<file path="src/rtl/memory_stage_controller.sv">
// Memory stage of the CPU pipeline: runs data-memory reads/writes and stack
// push/pop over a req/ack port, resolves conditional jumps, and produces
// registered one-cycle writeback / SP-update / PC-load / bus-error strobes.
//
// Handshake: mem_req is high for every cycle spent in ACCESS, and mem_we,
// mem_addr and mem_wdata are held constant for that whole time. The access
// completes at the first posedge where mem_ack is sampled high (mem_rdata is
// taken on that same edge). stall mirrors mem_req, so the upstream register
// holds the current op until the access is finished or aborted.
module memory_stage_controller #(
  parameter int MAX_WAIT = 15,
  parameter int CNT_W    = 4
) (
  input  logic        CLK,
  input  logic        RST_N,
  input  logic [15:0] result_in,
  input  logic [7:0]  addr_in,
  input  logic [3:0]  c_addr_in,
  input  logic        reg_write_in,
  input  logic        data_read_in,
  input  logic        data_write_in,
  input  logic        reg_addr_in,
  input  logic [1:0]  stack_ctl_in,
  input  logic [7:0]  stack_pointer_in,
  input  logic [1:0]  j_ctl_in,
  input  logic [1:0]  alu_flags_in,
  input  logic        stack_command_in,
  output logic        mem_req,
  output logic        mem_we,
  output logic [7:0]  mem_addr,
  output logic [15:0] mem_wdata,
  input  logic [15:0] mem_rdata,
  input  logic        mem_ack,
  output logic        stall,
  output logic        wb_valid,
  output logic [15:0] wb_data,
  output logic [3:0]  wb_c_addr,
  output logic        sp_we,
  output logic [7:0]  sp_value,
  output logic        pc_load,
  output logic [7:0]  pc_target,
  output logic        bus_err,
  output logic [1:0]  o_dbg_state
);

  typedef enum logic [1:0] {
    S_IDLE   = 2'd0,
    S_ACCESS = 2'd1,
    S_DONE   = 2'd2
  } state_t;

  state_t r_state, w_state_nxt;

  logic [CNT_W-1:0] r_cnt, w_cnt_nxt;

  // Captured memory op (held for the whole access)
  logic        r_we, w_we_nxt;
  logic [7:0]  r_addr, w_addr_nxt;
  logic [15:0] r_wdata, w_wdata_nxt;
  logic        r_is_rd, w_is_rd_nxt;
  logic        r_is_push, w_is_push_nxt;
  logic        r_is_pop, w_is_pop_nxt;
  logic        r_reg_write, w_reg_write_nxt;
  logic [3:0]  r_c_addr, w_c_addr_nxt;
  logic [7:0]  r_sp, w_sp_nxt;
  logic        r_jump, w_jump_nxt;
  logic [7:0]  r_target, w_target_nxt;

  // Registered outputs
  logic        r_wb_valid, w_wb_valid_nxt;
  logic [15:0] r_wb_data, w_wb_data_nxt;
  logic [3:0]  r_wb_c_addr, w_wb_c_addr_nxt;
  logic        r_sp_we, w_sp_we_nxt;
  logic [7:0]  r_sp_value, w_sp_value_nxt;
  logic        r_pc_load, w_pc_load_nxt;
  logic [7:0]  r_pc_target, w_pc_target_nxt;
  logic        r_bus_err, w_bus_err_nxt;

  // Decode of the op currently presented by the upstream register
  logic        w_push, w_pop, w_wr, w_rd, w_mem_op, w_jump;
  logic [7:0]  w_eff_addr;

  // Op classification: stack beats data, write beats read
  always_comb begin
    w_push     = stack_command_in & (stack_ctl_in == 2'b01);
    w_pop      = stack_command_in & (stack_ctl_in == 2'b10);
    w_wr       = ~w_push & ~w_pop & data_write_in;
    w_rd       = ~w_push & ~w_pop & ~data_write_in & data_read_in;
    w_mem_op   = w_push | w_pop | w_wr | w_rd;
    w_eff_addr = reg_addr_in ? result_in[7:0] : addr_in;
    case (j_ctl_in)
      2'b01:   w_jump = 1'b1;
      2'b10:   w_jump = alu_flags_in[0];
      2'b11:   w_jump = alu_flags_in[1];
      default: w_jump = 1'b0;
    endcase
  end

  // Next-state, op capture and strobe generation
  always_comb begin
    w_state_nxt     = r_state;
    w_cnt_nxt       = r_cnt;
    w_we_nxt        = r_we;
    w_addr_nxt      = r_addr;
    w_wdata_nxt     = r_wdata;
    w_is_rd_nxt     = r_is_rd;
    w_is_push_nxt   = r_is_push;
    w_is_pop_nxt    = r_is_pop;
    w_reg_write_nxt = r_reg_write;
    w_c_addr_nxt    = r_c_addr;
    w_sp_nxt        = r_sp;
    w_jump_nxt      = r_jump;
    w_target_nxt    = r_target;
    w_wb_valid_nxt  = 1'b0;
    w_wb_data_nxt   = r_wb_data;
    w_wb_c_addr_nxt = r_wb_c_addr;
    w_sp_we_nxt     = 1'b0;
    w_sp_value_nxt  = r_sp_value;
    w_pc_load_nxt   = 1'b0;
    w_pc_target_nxt = r_pc_target;
    w_bus_err_nxt   = 1'b0;

    case (r_state)
      S_ACCESS: begin
        if (mem_ack) begin
          w_state_nxt     = S_DONE;
          w_wb_valid_nxt  = r_reg_write | r_is_pop;
          w_wb_data_nxt   = (r_is_rd | r_is_pop) ? mem_rdata : r_wdata;
          w_wb_c_addr_nxt = r_c_addr;
          w_sp_we_nxt     = r_is_push | r_is_pop;
          w_sp_value_nxt  = r_is_push ? (r_sp - 8'd1) : (r_sp + 8'd1);
          w_pc_load_nxt   = r_jump;
          w_pc_target_nxt = r_target;
        end else if (r_cnt == CNT_W'(MAX_WAIT)) begin
          w_state_nxt   = S_DONE;
          w_bus_err_nxt = 1'b1;
        end else begin
          w_cnt_nxt = r_cnt + 1'b1;
        end
      end
      default: begin
        // IDLE and DONE decode the presented op identically
        w_state_nxt = S_IDLE;
        if (w_mem_op) begin
          w_state_nxt     = S_ACCESS;
          w_cnt_nxt       = '0;
          w_we_nxt        = w_push | w_wr;
          w_addr_nxt      = w_push ? stack_pointer_in :
                            w_pop  ? (stack_pointer_in + 8'd1) : w_eff_addr;
          w_wdata_nxt     = result_in;
          w_is_rd_nxt     = w_rd;
          w_is_push_nxt   = w_push;
          w_is_pop_nxt    = w_pop;
          w_reg_write_nxt = reg_write_in;
          w_c_addr_nxt    = c_addr_in;
          w_sp_nxt        = stack_pointer_in;
          w_jump_nxt      = w_jump;
          w_target_nxt    = addr_in;
        end else begin
          w_wb_valid_nxt  = reg_write_in;
          w_wb_data_nxt   = result_in;
          w_wb_c_addr_nxt = c_addr_in;
          w_pc_load_nxt   = w_jump;
          w_pc_target_nxt = addr_in;
        end
      end
    endcase
  end

  // State, capture and output registers; reset discards any in-flight op
  always_ff @(posedge CLK or negedge RST_N) begin
    if (!RST_N) begin
      r_state     <= S_IDLE;
      r_cnt       <= '0;
      r_we        <= 1'b0;
      r_addr      <= '0;
      r_wdata     <= '0;
      r_is_rd     <= 1'b0;
      r_is_push   <= 1'b0;
      r_is_pop    <= 1'b0;
      r_reg_write <= 1'b0;
      r_c_addr    <= '0;
      r_sp        <= '0;
      r_jump      <= 1'b0;
      r_target    <= '0;
      r_wb_valid  <= 1'b0;
      r_wb_data   <= '0;
      r_wb_c_addr <= '0;
      r_sp_we     <= 1'b0;
      r_sp_value  <= '0;
      r_pc_load   <= 1'b0;
      r_pc_target <= '0;
      r_bus_err   <= 1'b0;
    end else begin
      r_state     <= w_state_nxt;
      r_cnt       <= w_cnt_nxt;
      r_we        <= w_we_nxt;
      r_addr      <= w_addr_nxt;
      r_wdata     <= w_wdata_nxt;
      r_is_rd     <= w_is_rd_nxt;
      r_is_push   <= w_is_push_nxt;
      r_is_pop    <= w_is_pop_nxt;
      r_reg_write <= w_reg_write_nxt;
      r_c_addr    <= w_c_addr_nxt;
      r_sp        <= w_sp_nxt;
      r_jump      <= w_jump_nxt;
      r_target    <= w_target_nxt;
      r_wb_valid  <= w_wb_valid_nxt;
      r_wb_data   <= w_wb_data_nxt;
      r_wb_c_addr <= w_wb_c_addr_nxt;
      r_sp_we     <= w_sp_we_nxt;
      r_sp_value  <= w_sp_value_nxt;
      r_pc_load   <= w_pc_load_nxt;
      r_pc_target <= w_pc_target_nxt;
      r_bus_err   <= w_bus_err_nxt;
    end
  end

  assign mem_req     = (r_state == S_ACCESS);
  assign stall       = (r_state == S_ACCESS);
  assign mem_we      = r_we;
  assign mem_addr    = r_addr;
  assign mem_wdata   = r_wdata;
  assign wb_valid    = r_wb_valid;
  assign wb_data     = r_wb_data;
  assign wb_c_addr   = r_wb_c_addr;
  assign sp_we       = r_sp_we;
  assign sp_value    = r_sp_value;
  assign pc_load     = r_pc_load;
  assign pc_target   = r_pc_target;
  assign bus_err     = r_bus_err;
  assign o_dbg_state = r_state;

endmodule

</file>
<file path="config.mk">
export PLATFORM = ihp-sg13g2
export DESIGN_NAME = memory_stage_controller
export DESIGN_NICKNAME = d
export VERILOG_FILES = /design/src/rtl/memory_stage_controller.sv
export SDC_FILE = /design/constraint.sdc
export NUM_CORES = 1
export LEC_CHECK = 0
export ABC_AREA = 0
export BUFFER_PORTS_ARGS = -buffer_cell sg13g2_buf_2
export CORE_MARGIN = 22
export CORE_UTILIZATION = 45
export CTS_BUF_LIST = sg13g2_buf_16
export CTS_CLUSTER_DIAMETER = 150
export DETAILED_ROUTE_END_ITERATION = 8
export PLACE_DENSITY = 0.74
export SYNTH_ARGS = -nofsm -noshare
export SYNTH_HDL_FRONTEND = slang
export SYNTH_SLANG_ARGS = --single-unit
</file>
<file path="constraint.sdc">
create_clock -name CLK -period 1.1 [get_ports CLK]
set_input_delay 0.11 -clock CLK [delete_from_list [all_inputs] [get_ports CLK]]
set_output_delay 0.11 -clock CLK [all_outputs]
set_load 0.005 [all_outputs]
</file>
After elaboration in Yosys (flattened, before gate mapping)
Cells that the tools add are included.
{"block": "op_classes", "shifts": 0, "add_sub_neg": 4, "eq_ne": 12, "n_reduce_logical": 5, "div": 0, "multipliers": 0, "mux": 34, "n_lt_le_gt_ge": 0, "bitwise": 17}
{"op": "2-to-1 mux 16 bit", "n": 4}
{"op": "2-to-1 mux 8 bit", "n": 7}
{"op": "2-to-1 mux 4 bit", "n": 7}
{"op": "adder 8 x 1 -> 8 bit (second input constant)", "n": 2}
{"op": "2-to-1 mux 1 bit", "n": 12}
{"op": "subtractor 8 x 1 -> 8 bit (second input constant)", "n": 1}
{"op": "bitwise OR 1 bit", "n": 7}
{"op": "AND 1 bit", "n": 6}
{"op": "equality test 2 x 1 -> 1 bit (second input constant)", "n": 3}
{"op": "equality test 2 bit (second input constant)", "n": 3}
{"op": "2-to-1 mux 2 bit", "n": 3}
{"op": "inequality test 2 bit (second input constant)", "n": 3}
{"op": "AND reduction 2 bit", "n": 3}
{"op": "adder 4 x 1 -> 4 bit (second input constant)", "n": 1}
{"op": "equality test 4 bit (second input constant)", "n": 1}
{"op": "inverter 1 bit", "n": 4}
{"op": "inequality test 3 x 1 -> 1 bit (second input constant)", "n": 1}
{"op": "one-hot mux 1 bit (3 select lines)", "n": 1}
{"op": "AND reduction 3 bit", "n": 1}
{"op": "inequality test 2 x 1 -> 1 bit (second input constant)", "n": 1}
{"op": "nonzero test 2 bit", "n": 1}
{"block": "totals", "latch_bits": 0, "input_bits": 66, "register_bits": 96, "ram_bits": 0, "romBits": 0, "memories": 0, "out_inout_bits": 69}

Logic depth before layout (Yosys ltp)
Gate-level depths: netlist (run 1).
{"block": "logic_depth", "word_depth": 9, "ltp_mapped": 8, "depth_no_buf": 6}

Worst setup path after synthesis (run 1)
OpenSTA, ideal clock, no wires.
{"block": "synth_timing", "path_type": "input to register", "from": "input stack_ctl_in[0]", "to": "register r_pc_target[7] (netlist: pc_target[7])", "setup_slack_ns": 0.073, "setup_ns": 0.118, "arrival_ns": 0.909, "stages": 8, "path_cell_list": "buf_8 -> xor2_1 -> a21oi_2 -> nand3_1 -> and2_1 -> buf_8 -> buf_16 -> mux2_1"}
{"block": "synth_via", "elab_chain_len": 9}
{"element": "from (decl)", "line_no": "23", "source": "input logic [1:0] stack_ctl_in,"}
{"element": "equality test 2 x 1 -> 1 bit or equality test 2 bit (tied branches)", "line_no": "85, 86"}
{"element": "AND 1 bit, on equally long branches", "line_no": "85, 86"}
{"element": "inverter 1 bit", "line_no": "87, 88"}
{"element": "AND 1 bit", "line_no": "87, 88"}
{"element": "AND 1 bit, on equally long branches", "line_no": "87, 88"}
{"element": "bitwise OR 1 bit or AND 1 bit (tied branches)", "line_no": "89, 88"}
{"element": "bitwise OR 1 bit *", "line_no": "89", "source": "w_mem_op = w_push | w_pop | w_wr | w_rd;"}
{"element": "inequality test 2 bit (no source line) *"}
{"element": "AND reduction 2 bit (no source line) *"}
{"element": "to (signal assigned)", "line_no": "214", "source": "r_pc_target <= w_pc_target_nxt;"}
{"element": "to (decl)", "line_no": "76", "source": "logic [7:0] r_pc_target, w_pc_target_nxt;"}
Every way passes the cells marked *; elsewhere a longest branch is shown, timed or not.
A chain may end at the register's enable or synchronous reset.

Worst setup path after layout (run 1)
{"block": "layout_timing", "from": "register r_state[1] (netlist: o_dbg_state[1])", "to": "register r_c_addr[0]"}
{"block": "layout_via", "elab_chain_len": 3}
{"element": "from (decl)", "line_no": "52", "source": "state_t r_state, w_state_nxt;"}
{"element": "from (signal assigned)", "line_no": "195", "source": "r_state <= w_state_nxt;"}
{"element": "equality test 2 x 1 -> 1 bit", "line_no": "123", "source": "case (r_state)"}
{"element": "inverter 1 bit (no source line)"}
{"element": "AND reduction 2 bit (no source line)"}
{"element": "to (signal assigned)", "line_no": "204", "source": "r_c_addr <= w_c_addr_nxt;"}
{"element": "to (decl)", "line_no": "64", "source": "logic [3:0] r_c_addr, w_c_addr_nxt;"}
No other way between the ends.

==> load_flow_metrics.sql, run 1 <==
INSERT INTO impl_metrics (metric_group, metric, value, unit) VALUES
('logic_synthesis', 'number_of_synthesized_register_bits', '96', ''),
('logic_synthesis', 'synth_cell_type_count', '33', ''),
('finish', 'total_number_of_nets_in_the_final_design', '724', ''),
('critical_path', 'crit_path_frequent_cell', 'sg13g2_buf_8', ''),
('drt', 'detail_route.wl_per_cell', '29.9', 'um'),
('clocking', 'clk_path_buf_depth', '2', ''),
('logic_synthesis', 'synthesis.area', '0.00883', 'mm^2'),
('die', 'rows', '36', ''),
('logic_synthesis', 'register_area_share_after_synthesis', '53.3', '%'),
('logic_synthesis', 'yosys-top-cells-count', '96 x sg13g2_dfrbpq_1, 81 x sg13g2_mux2_1, 51 x sg13g2_o21ai_1, 47 x sg13g2_nand2_1, 27 x sg13g2_a21oi_1', ''),
('place', 'buffer_ports.inserted', '134', ''),
('sta', 'post-route-worst-setup-slack', '18.3', 'ps'),
('hold_path', 'min-delay-path-class', 'in2reg', ''),
('sta', 'final.period_utilization', '98.3', '%'),
('logic_synthesis', 'post-synth-top-count-cell', 'sg13g2_dfrbpq_1', ''),
('logic_synthesis', 'yosysWarningCount', '1', ''),
('sta', 'max_slew_headroom', '90.8', '%'),
('drt', 'route.metal4.wl', '431', 'um'),
('sta', 'period_minus_slack', '1080', 'ps'),
('critical_path', 'max_stage_delay', '170', 'ps'),
('finish', 'insertedDiodeCount', '0', ''),
('drt', 'finalWirelength', '19.6', 'mm'),
('logic_synthesis', 'post_synth_inst_count', '449', ''),
('logic_synthesis', 'synth_area_per_cell', '19.7', 'um^2'),
('die', 'die-width', '184', 'um'),
('pwr', 'power.density_cell_area', '1410', 'mW/mm^2'),
('die', 'io-pin-count', '135', ''),
('clocking', 'cts_tree', 'done', ''),
('sta', 'skew', '19.5', 'ps'),
('die', 'floorplan.initialDensity', '46.4', '%'),
('pwr', 'power.leakage', '561', 'nW'),
('sta', 'max_fanout_violation_count', '1', ''),
('place', 'pre_cts_ws', '-143', 'ps'),
('die', 'core_area', '0.0190', 'mm^2'),
('drt', 'drc', '0', ''),
('critical_path', 'critical_path.startpoint_type', 'flip-flop', ''),
('sta', 'rsz0062_at_grt', 'true', ''),
('grt', 'gr-usage-metal3', '12.6', '%'),
('drt', 'wl_metal3', '8.73', 'mm'),
('job', 'number_of_maximum_capacitance_constraint_violations', '0', ''),
('sta', 'setup_tns', '0', 'ps'),
('clocking', 'cts_htree_levels', '4', ''),
('critical_path', 'cp_slowest_cell', 'sg13g2_dfrbpq_1', ''),
('drt', 'drt_first_pass_iters', '4', ''),
('sta', 'maxClockFrequency', '924', 'MHz'),
('place', 'dpl.hpwl', '16.1', 'mm'),
('outcome', 'failed_checks', 'fanout limit', ''),
('outcome', 'status', 'complete, but fails checks', ''),
('critical_path', 'critical_path.max_fanout', '8', ''),
('finish', 'fillCellCount', '979', ''),
('drt', 'wl_metal2', '10.4', 'mm'),
('die', 'tapCellCount', '0', ''),
('die', 'fp.dieH', '184', 'um'),
('grt', 'antenna_found_initial', '0', ''),
('logic_synthesis', 'yosys.area.top_type', 'sg13g2_dfrbpq_1', ''),
('finish', 'areaGrowthSynthToFinish', '30.1', '%'),
('sta', 'finalSetupViolCount', '0', ''),
('clocking', 'clkTransAtPathRegs', '20', 'ps'),
('sta', 'max_slew.worst_pin.slew', '232', 'ps'),
('grt', 'top_usage_layer', 'Metal2', ''),
('logic_synthesis', 'ys_dominant_reg_cell', 'sg13g2_dfrbpq_1', ''),
('clocking', 'worst_skew_pair.late_latency', '220', 'ps'),
('grt', 'global_route.usage.total', '7.84', '%'),
('drt', 'drt-vias-per-instance', '5.97', ''),
('critical_path', 'required_time_of_the_critical_path', '1190', 'ps'),
('drt', 'post_route_antenna_net_violation_count', '0', ''),
('drt', 'drtIter0Drc', '154', ''),
('grt', 'grt.overflow.total', '0', ''),
('grt', 'grt_pass1_wl', '29.3', 'mm'),
('logic_synthesis', 'leading_post_synthesis_cells_by_cell_area', 'sg13g2_dfrbpq_1 53%, sg13g2_mux2_1 17%, sg13g2_o21ai_1 5.2%', ''),
('sta', 'drv_slew', '0', '');
layout make-up:
class / count / share of cell area (%)
sequential: 96 / 41.0
multi-input combinational: 309 / 31.7
timing repair buffer: 222 / 20.0
clock buffer: 17 / 6.72
inverter: 12 / 0.616
routing by layer:
| layer | vias to the layer above | part of all wire (%) |
|---|---|---|
| Metal1 | 2063 | - |
| Metal2 | 1756 | 53 |
| Metal3 | 89 | 45 |
| Metal4 | 6 | 2.2 |
| Metal5 | - | 0.45 |
timing repair:
item,CTS,global route
pin swaps,0,2
hold endpoints to repair,0,1
setup endpoints to repair,25,88
hold buffers,0,1
setup buffers,5,6
resized for setup,3,32
path summary, 6_finish.rpt:
path	startpoint	end	slack, ps	depth (start not counted)
setup / recovery	o_dbg_state[1]	r_c_addr[0]	20	7
hold / removal	result_in[15]	mem_wdata[15]	90	2
setup reg to reg	o_dbg_state[1]	r_c_addr[0]	20	7
hold reg to reg	sp_value[4]	sp_value[4]	280	2
max in group asynchronous	RST_N	pc_target[7]	520	3
min in group asynchronous	RST_N	pc_target[4]	240	2
critical path: cells and delay by family, from the launching register on:
family                 cells  cell delay, ps
buffers and inverters      4             390
muxes                      1             160
AOI/OAI and AO/OA          1              60
and+or+nand+nor            1             160
DFF                        1             170
state kept, by name, summed over array words and instances (netlist names), 8 cells and up:
signal,count
mem_wdata,16
wb_data,16
mem_addr,8
pc_target,8
r_sp,8
r_target,8
sp_value,8
where the power goes:
| group | switching, mW | total [mW] | internal [mW] |
|---|---|---|---|
| combinational | 2.20 | 5.40 | 3.20 |
| sequential | 0.648 | 7.63 | 6.98 |
| clock | 0.989 | 3.21 | 2.23 |
| total | 3.84 | 16.2 | 12.4 |
logic make-up after synthesis:
| kind of cell | count (synthesis) | synth area share (%) |
|---|---|---|
| buffers and inverters | 44 | 5.71 |
| multiplexers | 81 | 16.6 |
| flip-flops | 96 | 53.3 |
| XOR/XNOR | 11 | 1.81 |
| AND/OR/NAND/NOR | 123 | 12.2 |
| AO/OA/AOI/OAI | 94 | 10.4 |
cells in the final DEF, fill, tap and decap left out, types with 3 or more instances in the layout:
cell | Yosys | layout
sg13g2_xnor2_1 | 5 | 5
sg13g2_or2_1 | 3 | 3
sg13g2_nand3_1 | 6 | 6
sg13g2_nand4_1 | 3 | 3
sg13g2_nor3_1 | 4 | 4
sg13g2_and2_1 | 4 | 3
sg13g2_nor2_1 | 12 | 11
sg13g2_buf_2 | 7 | 143
sg13g2_a221oi_1 | 6 | 6
sg13g2_buf_8 | 3 | 18
sg13g2_inv_1 | 11 | 11
sg13g2_buf_16 | 3 | 19
sg13g2_and3_1 | 3 | 3
sg13g2_and4_1 | 4 | 4
sg13g2_buf_4 | 4 | 7
sg13g2_a21oi_1 | 27 | 26
sg13g2_xor2_1 | 6 | 6
sg13g2_a21o_1 | 5 | 5
sg13g2_o21ai_1 | 51 | 51
sg13g2_dfrbpq_1 | 96 | 95
sg13g2_buf_1 | 15 | 51
sg13g2_nand2b_1 | 8 | 7
sg13g2_nand2_1 | 47 | 47
sg13g2_mux2_1 | 81 | 81
sg13g2_a22oi_1 | 4 | 4
sg13g2_nor2b_1 | 20 | 20
through the flow:
| step | area, um^2 | instances | hold slack (ps) | util, % |
|---|---|---|---|---|
| floorplan | 8830 | 449 | 169 | - |
| global placement | 10400 | 631 | 271 | 54.7 |
| detailed placement | 10400 | 631 | 275 | 54.7 |
| CTS | 11200 | 653 | 51.5 | 59.1 |
| global route | 11500 | 656 | 25.2 | 60.4 |
| finish | 11500 | 656 | 86.5 | 60.4 |
Power figures use the tool's default switching activity.
==> run 2: changes to the inputs <==
--- a/config.mk
+++ b/config.mk
@@ -5,8 +5,8 @@
 export SDC_FILE = /design/constraint.sdc
 export NUM_CORES = 1
 export LEC_CHECK = 0
-export ABC_AREA = 0
-export BUFFER_PORTS_ARGS = -buffer_cell sg13g2_buf_2
+export ABC_AREA = 1
+export BUFFER_PORTS_ARGS = -buffer_cell sg13g2_buf_1
 export CORE_MARGIN = 22
 export CORE_UTILIZATION = 45
 export CTS_BUF_LIST = sg13g2_buf_16
==> load_flow_metrics.sql, run 2 <==
INSERT INTO impl_metrics (metric_group, metric, value, unit) VALUES
('finish', 'areaGrowthSynthToFinish', '26.4', '%'),
('hold_path', 'whs_endpoint', 'r_c_addr[2]', ''),
('pwr', 'switching_fraction_of_total_power', '27.4', '%'),
('grt', 'global_route.usage.total', '7.98', '%'),
('drt', 'wl_metal2', '11.1', 'mm'),
('pwr', 'clock_power_share', '19.8', '%'),
('logic_synthesis', 'synthesis.area', '0.00889', 'mm^2'),
('clocking', 'clk_path_buf_depth', '2', ''),
('pwr', 'power.leakage', '572', 'nW'),
('clocking', 'clkTransAtPathRegs', '20', 'ps'),
('drt', 'drt_first_pass_iters', '4', ''),
('grt', 'first_global_vias', '4445', ''),
('clocking', 'cts_tree', 'done', ''),
('critical_path', 'path_depth', '14', ''),
('logic_synthesis', 'yosys.area.top_type', 'sg13g2_dfrbpq_1', ''),
('sta', 'period_minus_slack', '1090', 'ps'),
('logic_synthesis', 'synth_area_per_cell', '16.4', 'um^2'),
('clocking', 'worst_skew_pair.late_latency', '220', 'ps'),
('clocking', 'cts_htree_levels', '4', ''),
('sta', 'rsz0062_at_grt', 'true', ''),
('critical_path', 'critPathBufInv', '8', ''),
('drt', 'post_route_antenna_net_violation_count', '0', ''),
('sta', 'max_slew.worst_pin.slew', '236', 'ps'),
('pwr', 'total_switching_power', '4.47', 'mW'),
('critical_path', 'worst_path_dominant_cell_family', 'buffers and inverters', ''),
('drt', 'finalWirelength', '19.8', 'mm'),
('die', 'floorplan.initialDensity', '46.6', '%'),
('logic_synthesis', 'yosys-top-cells-count', '96 x sg13g2_dfrbpq_1, 78 x sg13g2_nand2_1, 70 x sg13g2_a21oi_1, 60 x sg13g2_o21ai_1, 57 x sg13g2_inv_1', ''),
('drt', 'route.metal4.wl', '606', 'um'),
('die', 'tapCellCount', '0', ''),
('sta', 'final.period_utilization', '98.8', '%'),
('sta', 'setup_tns', '0', 'ps'),
('sta', 'drv_slew', '0', ''),
('pwr', 'power.density_cell_area', '1450', 'mW/mm^2'),
('place', 'dpl.hpwl', '16.2', 'mm'),
('clocking', 'clock_tree.root_cell', 'sg13g2_buf_16', ''),
('hold_path', 'hold_path_depth', '3', ''),
('grt', 'antenna_found_initial', '0', ''),
('place', 'buffer_ports.inserted', '134', ''),
('critical_path', 'max_stage_delay', '150', 'ps'),
('sta', 'report.final.hold_viol_count', '0', ''),
('sta', 'max_slew_headroom', '90.6', '%'),
('finish', 'mostFrequentLayoutCells', '196 x sg13g2_buf_1, 93 x sg13g2_dfrbpq_1, 74 x sg13g2_nand2_1', ''),
('sta', 'skew', '8.15', 'ps'),
('critical_path', 'critPathCaptureType', 'flip-flop', ''),
('die', 'core_area', '0.0191', 'mm^2'),
('logic_synthesis', 'leading_post_synthesis_cells_by_cell_area', 'sg13g2_dfrbpq_1 53%, sg13g2_a21oi_1 7.1%, sg13g2_nand2_1 6.4%', ''),
('grt', 'grt.overflow.total', '0', ''),
('pwr', 'ir_drop_worst_vdd', '0.0212', 'V'),
('logic_synthesis', 'post-synth-top-count-cell', 'sg13g2_dfrbpq_1', ''),
('pwr', 'p_comb_share', '33.8', '%'),
('sta', 'finalSetupViolCount', '0', ''),
('drt', 'drc', '0', ''),
('pwr', 'internal_power', '11.8', 'mW'),
('die', 'io-pin-count', '135', ''),
('pwr', 'seq_power_share', '46.5', '%'),
('drt', 'detail_route.wl_per_cell', '25.9', 'um'),
('logic_synthesis', 'synth_cell_type_count', '33', ''),
('drt', 'drt-vias-per-instance', '5.57', ''),
('job', 'number_of_maximum_capacitance_constraint_violations', '0', ''),
('critical_path', 'worstSetupPathType', 'in2reg', ''),
('critical_path', 'critical_path.startpoint_type', 'primary input', ''),
('logic_synthesis', 'synth_nets', '609', ''),
('clocking', 'clock_sink_count', '96', ''),
('pwr', 'report.power.total', '16.3', 'mW'),
('sta', 'max_fanout_violation_count', '1', ''),
('critical_path', 'crit-reg2reg-capture', 'sp_value[7]', ''),
('critical_path', 'cp_slowest_cell', 'sg13g2_a221oi_1', ''),
('drt', 'via_count', '4262', ''),
('logic_synthesis', 'register_area_share_after_synthesis', '52.9', '%'),
('finish', 'insertedDiodeCount', '0', ''),
('clocking', 'numCtsBuffers', '17', ''),
('critical_path', 'worst_ep_arrival_time', '1150', 'ps'),
('drt', 'drtIter0Drc', '260', ''),
('hold_path', 'min-delay-path-class', 'in2reg', ''),
('logic_synthesis', 'number_of_synthesized_register_bits', '96', ''),
('die', 'die-width', '185', 'um'),
('die', 'rows', '36', ''),
('outcome', 'status', 'complete, but fails checks', ''),
('place', 'post-place-cells', '744', ''),
('critical_path', 'required_time_of_the_critical_path', '1170', 'ps'),
('place', 'gp_congestion', '0.560', ''),
('die', 'die_area', '0.0341', 'mm^2'),
('logic_synthesis', 'ys_dominant_reg_cell', 'sg13g2_dfrbpq_1', ''),
('hold_path', 'holdCritStartpoint', 'c_addr_in[2]', ''),
('critical_path', 'ff2ff_path_depth', '11', ''),
('drt', 'wl_metal3', '8.12', 'mm'),
('logic_synthesis', 'yosysWarningCount', '1', ''),
('sta', 'maxClockFrequency', '920', 'MHz'),
('finish', 'total_number_of_nets_in_the_final_design', '833', ''),
('critical_path', 'rrSetupSlack', '10', 'ps'),
('critical_path', 'critical_path.max_fanout', '6', ''),
('finish', 'mostFrequentLayoutCell', 'sg13g2_buf_1', ''),
('grt', 'grt_pass1_wl', '30.4', 'mm'),
('finish', 'layout-drive-gt1-share', '11.1', '%'),
('outcome', 'failed_checks', 'fanout limit', ''),
('finish', 'post_layout_nonfiller_instances', '765', ''),
('logic_synthesis', 'post_synth_inst_count', '543', ''),
('die', 'fp.dieH', '185', 'um'),
('critical_path', 'worstPathCellList', 'buf_1 -> inv_4 -> nand3_1 -> buf_2 -> inv_8 -> nor3_2 -> inv_2 -> nor2_2 -> nor2_2 -> buf_8 -> buf_1 -> nand2_1 -> inv_2 -> a221oi_1', ''),
('grt', 'grt_max_degree', '17', ''),
('logic_synthesis', 'synthDominantCellAreaShare', '52.9', '%'),
('critical_path', 'rr_startpoint', 'r_is_push', '');
run 2: changes by cell type in the layout (fill, tap and decap cells not counted), sizes merged, moves of 4 or more:
cell and delta:
nor2 +41, a22oi +14, and4 -4, nand2 +32, nand2b -7, buf +15, or2 +12, mux2 -68
inv +52, nor2b -16, nand3 +8, o21ai +9, a21oi +42, a21o -4
run 2: cell type report:
class                   instances  area, um^2
fillers                       999        7840
flip-flops and latches         96        4710
multi-input cells             352        3260
repair buffers                236        2080
clock buffers                  17         771
inverters                      64         403
run 2: cell families (layout without fill, tap and decap cells):
| group | count (synthesis) | after routing | share of synthesized area (%) |
|---|---|---|---|
| AOI/OAI and AO/OA | 152 | 152 | 16.1 |
| xor gates and xnor gates | 12 | 12 | 1.96 |
| buffers and inverters | 95 | 317 | 10.6 |
| DFF | 96 | 96 | 52.9 |
| muxes | 13 | 13 | 2.65 |
| and+or+nand+nor | 175 | 175 | 15.8 |
run 2: power by group through the flow:
stage               Clock, mW  Combinational, mW  Sequential (mW)
floorplan                   0               3.46             7.50
global placement            0               5.13             7.57
detailed placement          0               5.28             7.60
CTS                      3.28               5.34             7.58
global route             3.42               6.16             7.71
finish                   3.23               5.51             7.58
run 2: worst max-delay path by stage:
| stage | from | endpoint |
|---|---|---|
| 6_report | stack_ctl_in[0] | mem_addr[4] |
| 5_1_grt | r_is_push | sp_value[6] |
| 4_1_cts | r_is_push | sp_value[7] |
| 3_5_place_dp | stack_ctl_in[0] | pc_target[0] |
| 3_3_place_gp | stack_ctl_in[0] | wb_data[1] |
| 2_1_floorplan | stack_ctl_in[0] | mem_addr[2] |
run 2: worst min-delay path, stage by stage:
cell            delay, ps
sg13g2_buf_1           60
sg13g2_nand2_1         40
sg13g2_o21ai_1         40
run 2: repair_timing:
item	4_1_cts	5_1_grt
setup buffers	0	4
setup endpoints to repair	6	11
hold buffers	0	0
pin swaps	0	6
resized for setup	4	15
run 2: through the flow:
step           worst slack [ps]  hold slack (ps)  instance area [um^2]  utilization (%)
6_report                   12.7             69.8                 11200             58.9
5_1_grt                    -104             37.7                 11200             58.9
4_1_cts                    11.0             48.0                 11100             58.3
3_5_place_dp               -116              279                 10300             54.2
3_3_place_gp              -69.6              278                 10300             54.1
2_1_floorplan              50.3              207                  8890                -
run 2: layer usage:
metal	GRT usage, %	up-vias	part of all wire, %
Metal5	0	-	0.055
Metal4	0	2	3.1
Metal1	-	2310	-
Metal3	11.8	100	41
Metal2	21.2	1850	56
==> run 3: changes to the inputs <==
--- a/config.mk
+++ b/config.mk
@@ -13,6 +13,8 @@
 export CTS_CLUSTER_DIAMETER = 150
 export DETAILED_ROUTE_END_ITERATION = 8
 export PLACE_DENSITY = 0.74
+export REMOVE_ABC_BUFFERS = 1
 export SYNTH_ARGS = -nofsm -noshare
 export SYNTH_HDL_FRONTEND = slang
 export SYNTH_SLANG_ARGS = --single-unit
+export TNS_END_PERCENT = 50
==> constraint.sdc (replaced) <==
create_clock -name CLK -period 1.1 [get_ports CLK]
set_input_delay 0.055 -clock CLK [delete_from_list [all_inputs] [get_ports CLK]]
set_output_delay 0.055 -clock CLK [all_outputs]
set_load 0.005 [all_outputs]
==> load_flow_metrics.sql, run 3 (synthesized netlist as in run 2, its figures left out) <==
INSERT INTO impl_metrics (metric_group, metric, value, unit) VALUES
('critical_path', 'rrSetupSlack', '40', 'ps'),
('sta', 'max_slew.worst_pin.slew', '259', 'ps'),
('sta', 'max_slew_headroom', '89.7', '%'),
('drt', 'drt_first_pass_iters', '4', ''),
('die', 'io-pin-count', '135', ''),
('finish', 'mostFrequentLayoutCell', 'sg13g2_buf_1', ''),
('pwr', 'switching_fraction_of_total_power', '28.3', '%'),
('hold_path', 'holdCritStartpoint', 'result_in[8]', ''),
('sta', 'maxClockFrequency', '944', 'MHz'),
('outcome', 'status', 'complete, but fails checks', ''),
('critical_path', 'worstSetupPathType', 'reg2reg', ''),
('drt', 'finalWirelength', '21.0', 'mm'),
('place', 'dpl_cell_area', '0.0103', 'mm^2'),
('sta', 'report.final.hold_viol_count', '0', ''),
('drt', 'drc', '0', ''),
('finish', 'layout-drive-gt1-share', '12.2', '%'),
('clocking', 'cts_tree', 'done', ''),
('finish', 'layout.cell_area.non_filler', '0.0113', 'mm^2'),
('drt', 'drt-vias-per-instance', '5.85', ''),
('hold_path', 'min-delay-path-class', 'in2reg', ''),
('place', 'pre_cts_ws', '-140', 'ps'),
('grt', 'global_route.usage.total', '8.12', '%'),
('place', 'gp_congestion', '0.553', ''),
('drt', 'detail_route.wl_per_cell', '27.3', 'um'),
('die', 'rows', '36', ''),
('clocking', 'worst_skew_pair.late_latency', '210', 'ps'),
('finish', 'mostFrequentLayoutCells', '193 x sg13g2_buf_1, 95 x sg13g2_dfrbpq_1, 74 x sg13g2_nand2_1', ''),
('sta', 'skew', '4.65', 'ps'),
('critical_path', 'worst_ep_arrival_time', '1150', 'ps'),
('clocking', 'clk_path_buf_depth', '2', ''),
('critical_path', 'rr_startpoint', 'o_dbg_state[0]', ''),
('place', 'buffer_ports.inserted', '134', ''),
('sta', 'drv_slew', '0', ''),
('critical_path', 'critical_path.max_fanout', '8', ''),
('grt', 'first_global_vias', '4427', ''),
('critical_path', 'critical_path.startpoint_type', 'flip-flop', ''),
('sta', 'period_minus_slack', '1060', 'ps'),
('sta', 'max_fanout_violation_count', '1', ''),
('pwr', 'seq_power_share', '46.1', '%'),
('hold_path', 'whs_endpoint', 'mem_wdata[8]', ''),
('finish', 'insertedDiodeCount', '0', ''),
('drt', 'via_count', '4502', ''),
('die', 'fp.dieH', '185', 'um'),
('place', 'dpl.hpwl', '17.0', 'mm'),
('pwr', 'ir_drop_worst_vdd', '0.0241', 'V'),
('sta', 'finalSetupViolCount', '0', ''),
('grt', 'grt.overflow.total', '0', ''),
('die', 'floorplan.initialDensity', '46.6', '%'),
('pwr', 'report.power.total', '16.4', 'mW'),
('die', 'die_area', '0.0341', 'mm^2'),
('sta', 'post-route-worst-setup-slack', '40.5', 'ps'),
('drt', 'drtIter0Drc', '277', ''),
('sta', 'rsz0062_at_grt', 'true', ''),
('pwr', 'internal_power', '11.8', 'mW'),
('sta', 'hold-worst-slack', '26.3', 'ps'),
('pwr', 'power.leakage', '569', 'nW'),
('die', 'die-width', '185', 'um'),
('outcome', 'failed_checks', 'fanout limit', ''),
('critical_path', 'critPathCaptureType', 'flip-flop', ''),
('pwr', 'power.density_cell_area', '1460', 'mW/mm^2'),
('clocking', 'clock_tree.root_cell', 'sg13g2_buf_16', ''),
('critical_path', 'ff2ff_path_depth', '8', ''),
('die', 'tapCellCount', '0', ''),
('critical_path', 'crit-reg2reg-capture', 'mem_addr[5]', ''),
('hold_path', 'hold_path_depth', '3', ''),
('grt', 'grt_pass1_wl', '30.8', 'mm'),
('finish', 'areaGrowthSynthToFinish', '27.0', '%'),
('drt', 'post_route_antenna_net_violation_count', '0', ''),
('pwr', 'total_switching_power', '4.65', 'mW'),
('clocking', 'numCtsBuffers', '17', ''),
('critical_path', 'required_time_of_the_critical_path', '1190', 'ps'),
('sta', 'final.period_utilization', '96.3', '%'),
('finish', 'total_number_of_nets_in_the_final_design', '838', ''),
('pwr', 'p_comb_share', '34.0', '%'),
('clocking', 'clkTransAtPathRegs', '30', 'ps'),
('pwr', 'clock_power_share', '20.0', '%'),
('grt', 'antenna_found_initial', '0', ''),
('clocking', 'cts_htree_levels', '4', ''),
('clocking', 'clock_sink_count', '96', ''),
('die', 'core_area', '0.0191', 'mm^2'),
('grt', 'grt_max_degree', '17', ''),
('sta', 'setup_tns', '0', 'ps'),
('job', 'number_of_maximum_capacitance_constraint_violations', '0', '');
## run 3: cell count changes in the layout (fill, tap and decap cells not counted), moves of 2 or more
cell                  change
sg13g2_buf_8              -3
sg13g2_dlygate4sd3_1      +3
sg13g2_dfrbpq_2           -2
sg13g2_buf_2              +7
sg13g2_nor2_1             -5
sg13g2_dfrbpq_1           +2
sg13g2_nor2_2             +5
sg13g2_buf_1              -3
## run 3: area by class of cell
type	count	area (um^2)
inverters	64	406
multi-input cells	352	3290
clock buffers	17	771
fillers	996	7780
repair buffers	241	2120
flip-flops and latches	96	4700
## run 3: repair_timing
action | in CTS | in global routing
pin swaps | 1 | 3
setup endpoints to repair | 11 | 27
setup buffers | 2 | 2
resized for setup | 5 | 24
endpoints found under the hold margin | 1 | 2
gates cloned | 0 | 0
hold buffers | 1 | 2
## run 3: metrics by stage
| step | std cells | util, % |
|---|---|---|
| global route | 770 | 59.2 |
| floorplan | 512 | - |
| CTS | 767 | 58.4 |
| detailed placement | 747 | 54.0 |
| finish | 770 | 59.2 |
| global placement | 747 | 54.0 |
## run 3: worst max-delay path by stage
stage | startpoint | end | slack [ps]
2_1_floorplan | o_dbg_state[0] | pc_target[1] | -980
3_3_place_gp | stack_ctl_in[0] | wb_data[9] | -30
3_5_place_dp | stack_ctl_in[0] | pc_target[6] | -140
4_1_cts | r_is_push | sp_value[7] | 1
5_1_grt | r_is_push | sp_value[7] | -60
6_report | o_dbg_state[0] | mem_addr[5] | 40
## run 3: worst max-delay path, stage by stage (launching register included)
cell and delay (ps):
sg13g2_dfrbpq_1 170, sg13g2_nor2b_2 90, sg13g2_buf_2 100, sg13g2_nor2_2 150
sg13g2_buf_8 140, sg13g2_inv_16 30, sg13g2_buf_1 80, sg13g2_a22oi_1 100
sg13g2_nand2_1 60
## run 3: power by group through the flow
stage	Clock (mW)	Sequential (mW)	Combinational, mW
CTS	3.33	7.56	5.43
global placement	0	7.54	5.14
floorplan	0	7.53	2.77
detailed placement	0	7.58	5.31
global route	3.44	7.70	6.19
finish	3.28	7.58	5.58
## run 3: routing by layer
layer / GRT usage [%] / vias to the layer above / wire length (um)
Metal5: 0 / - / 48
Metal4: 0.120 / 2 / 770
Metal3: 12.2 / 120 / 8930
Metal2: 21.3 / 2063 / 11300
Metal1: - / 2317 / -
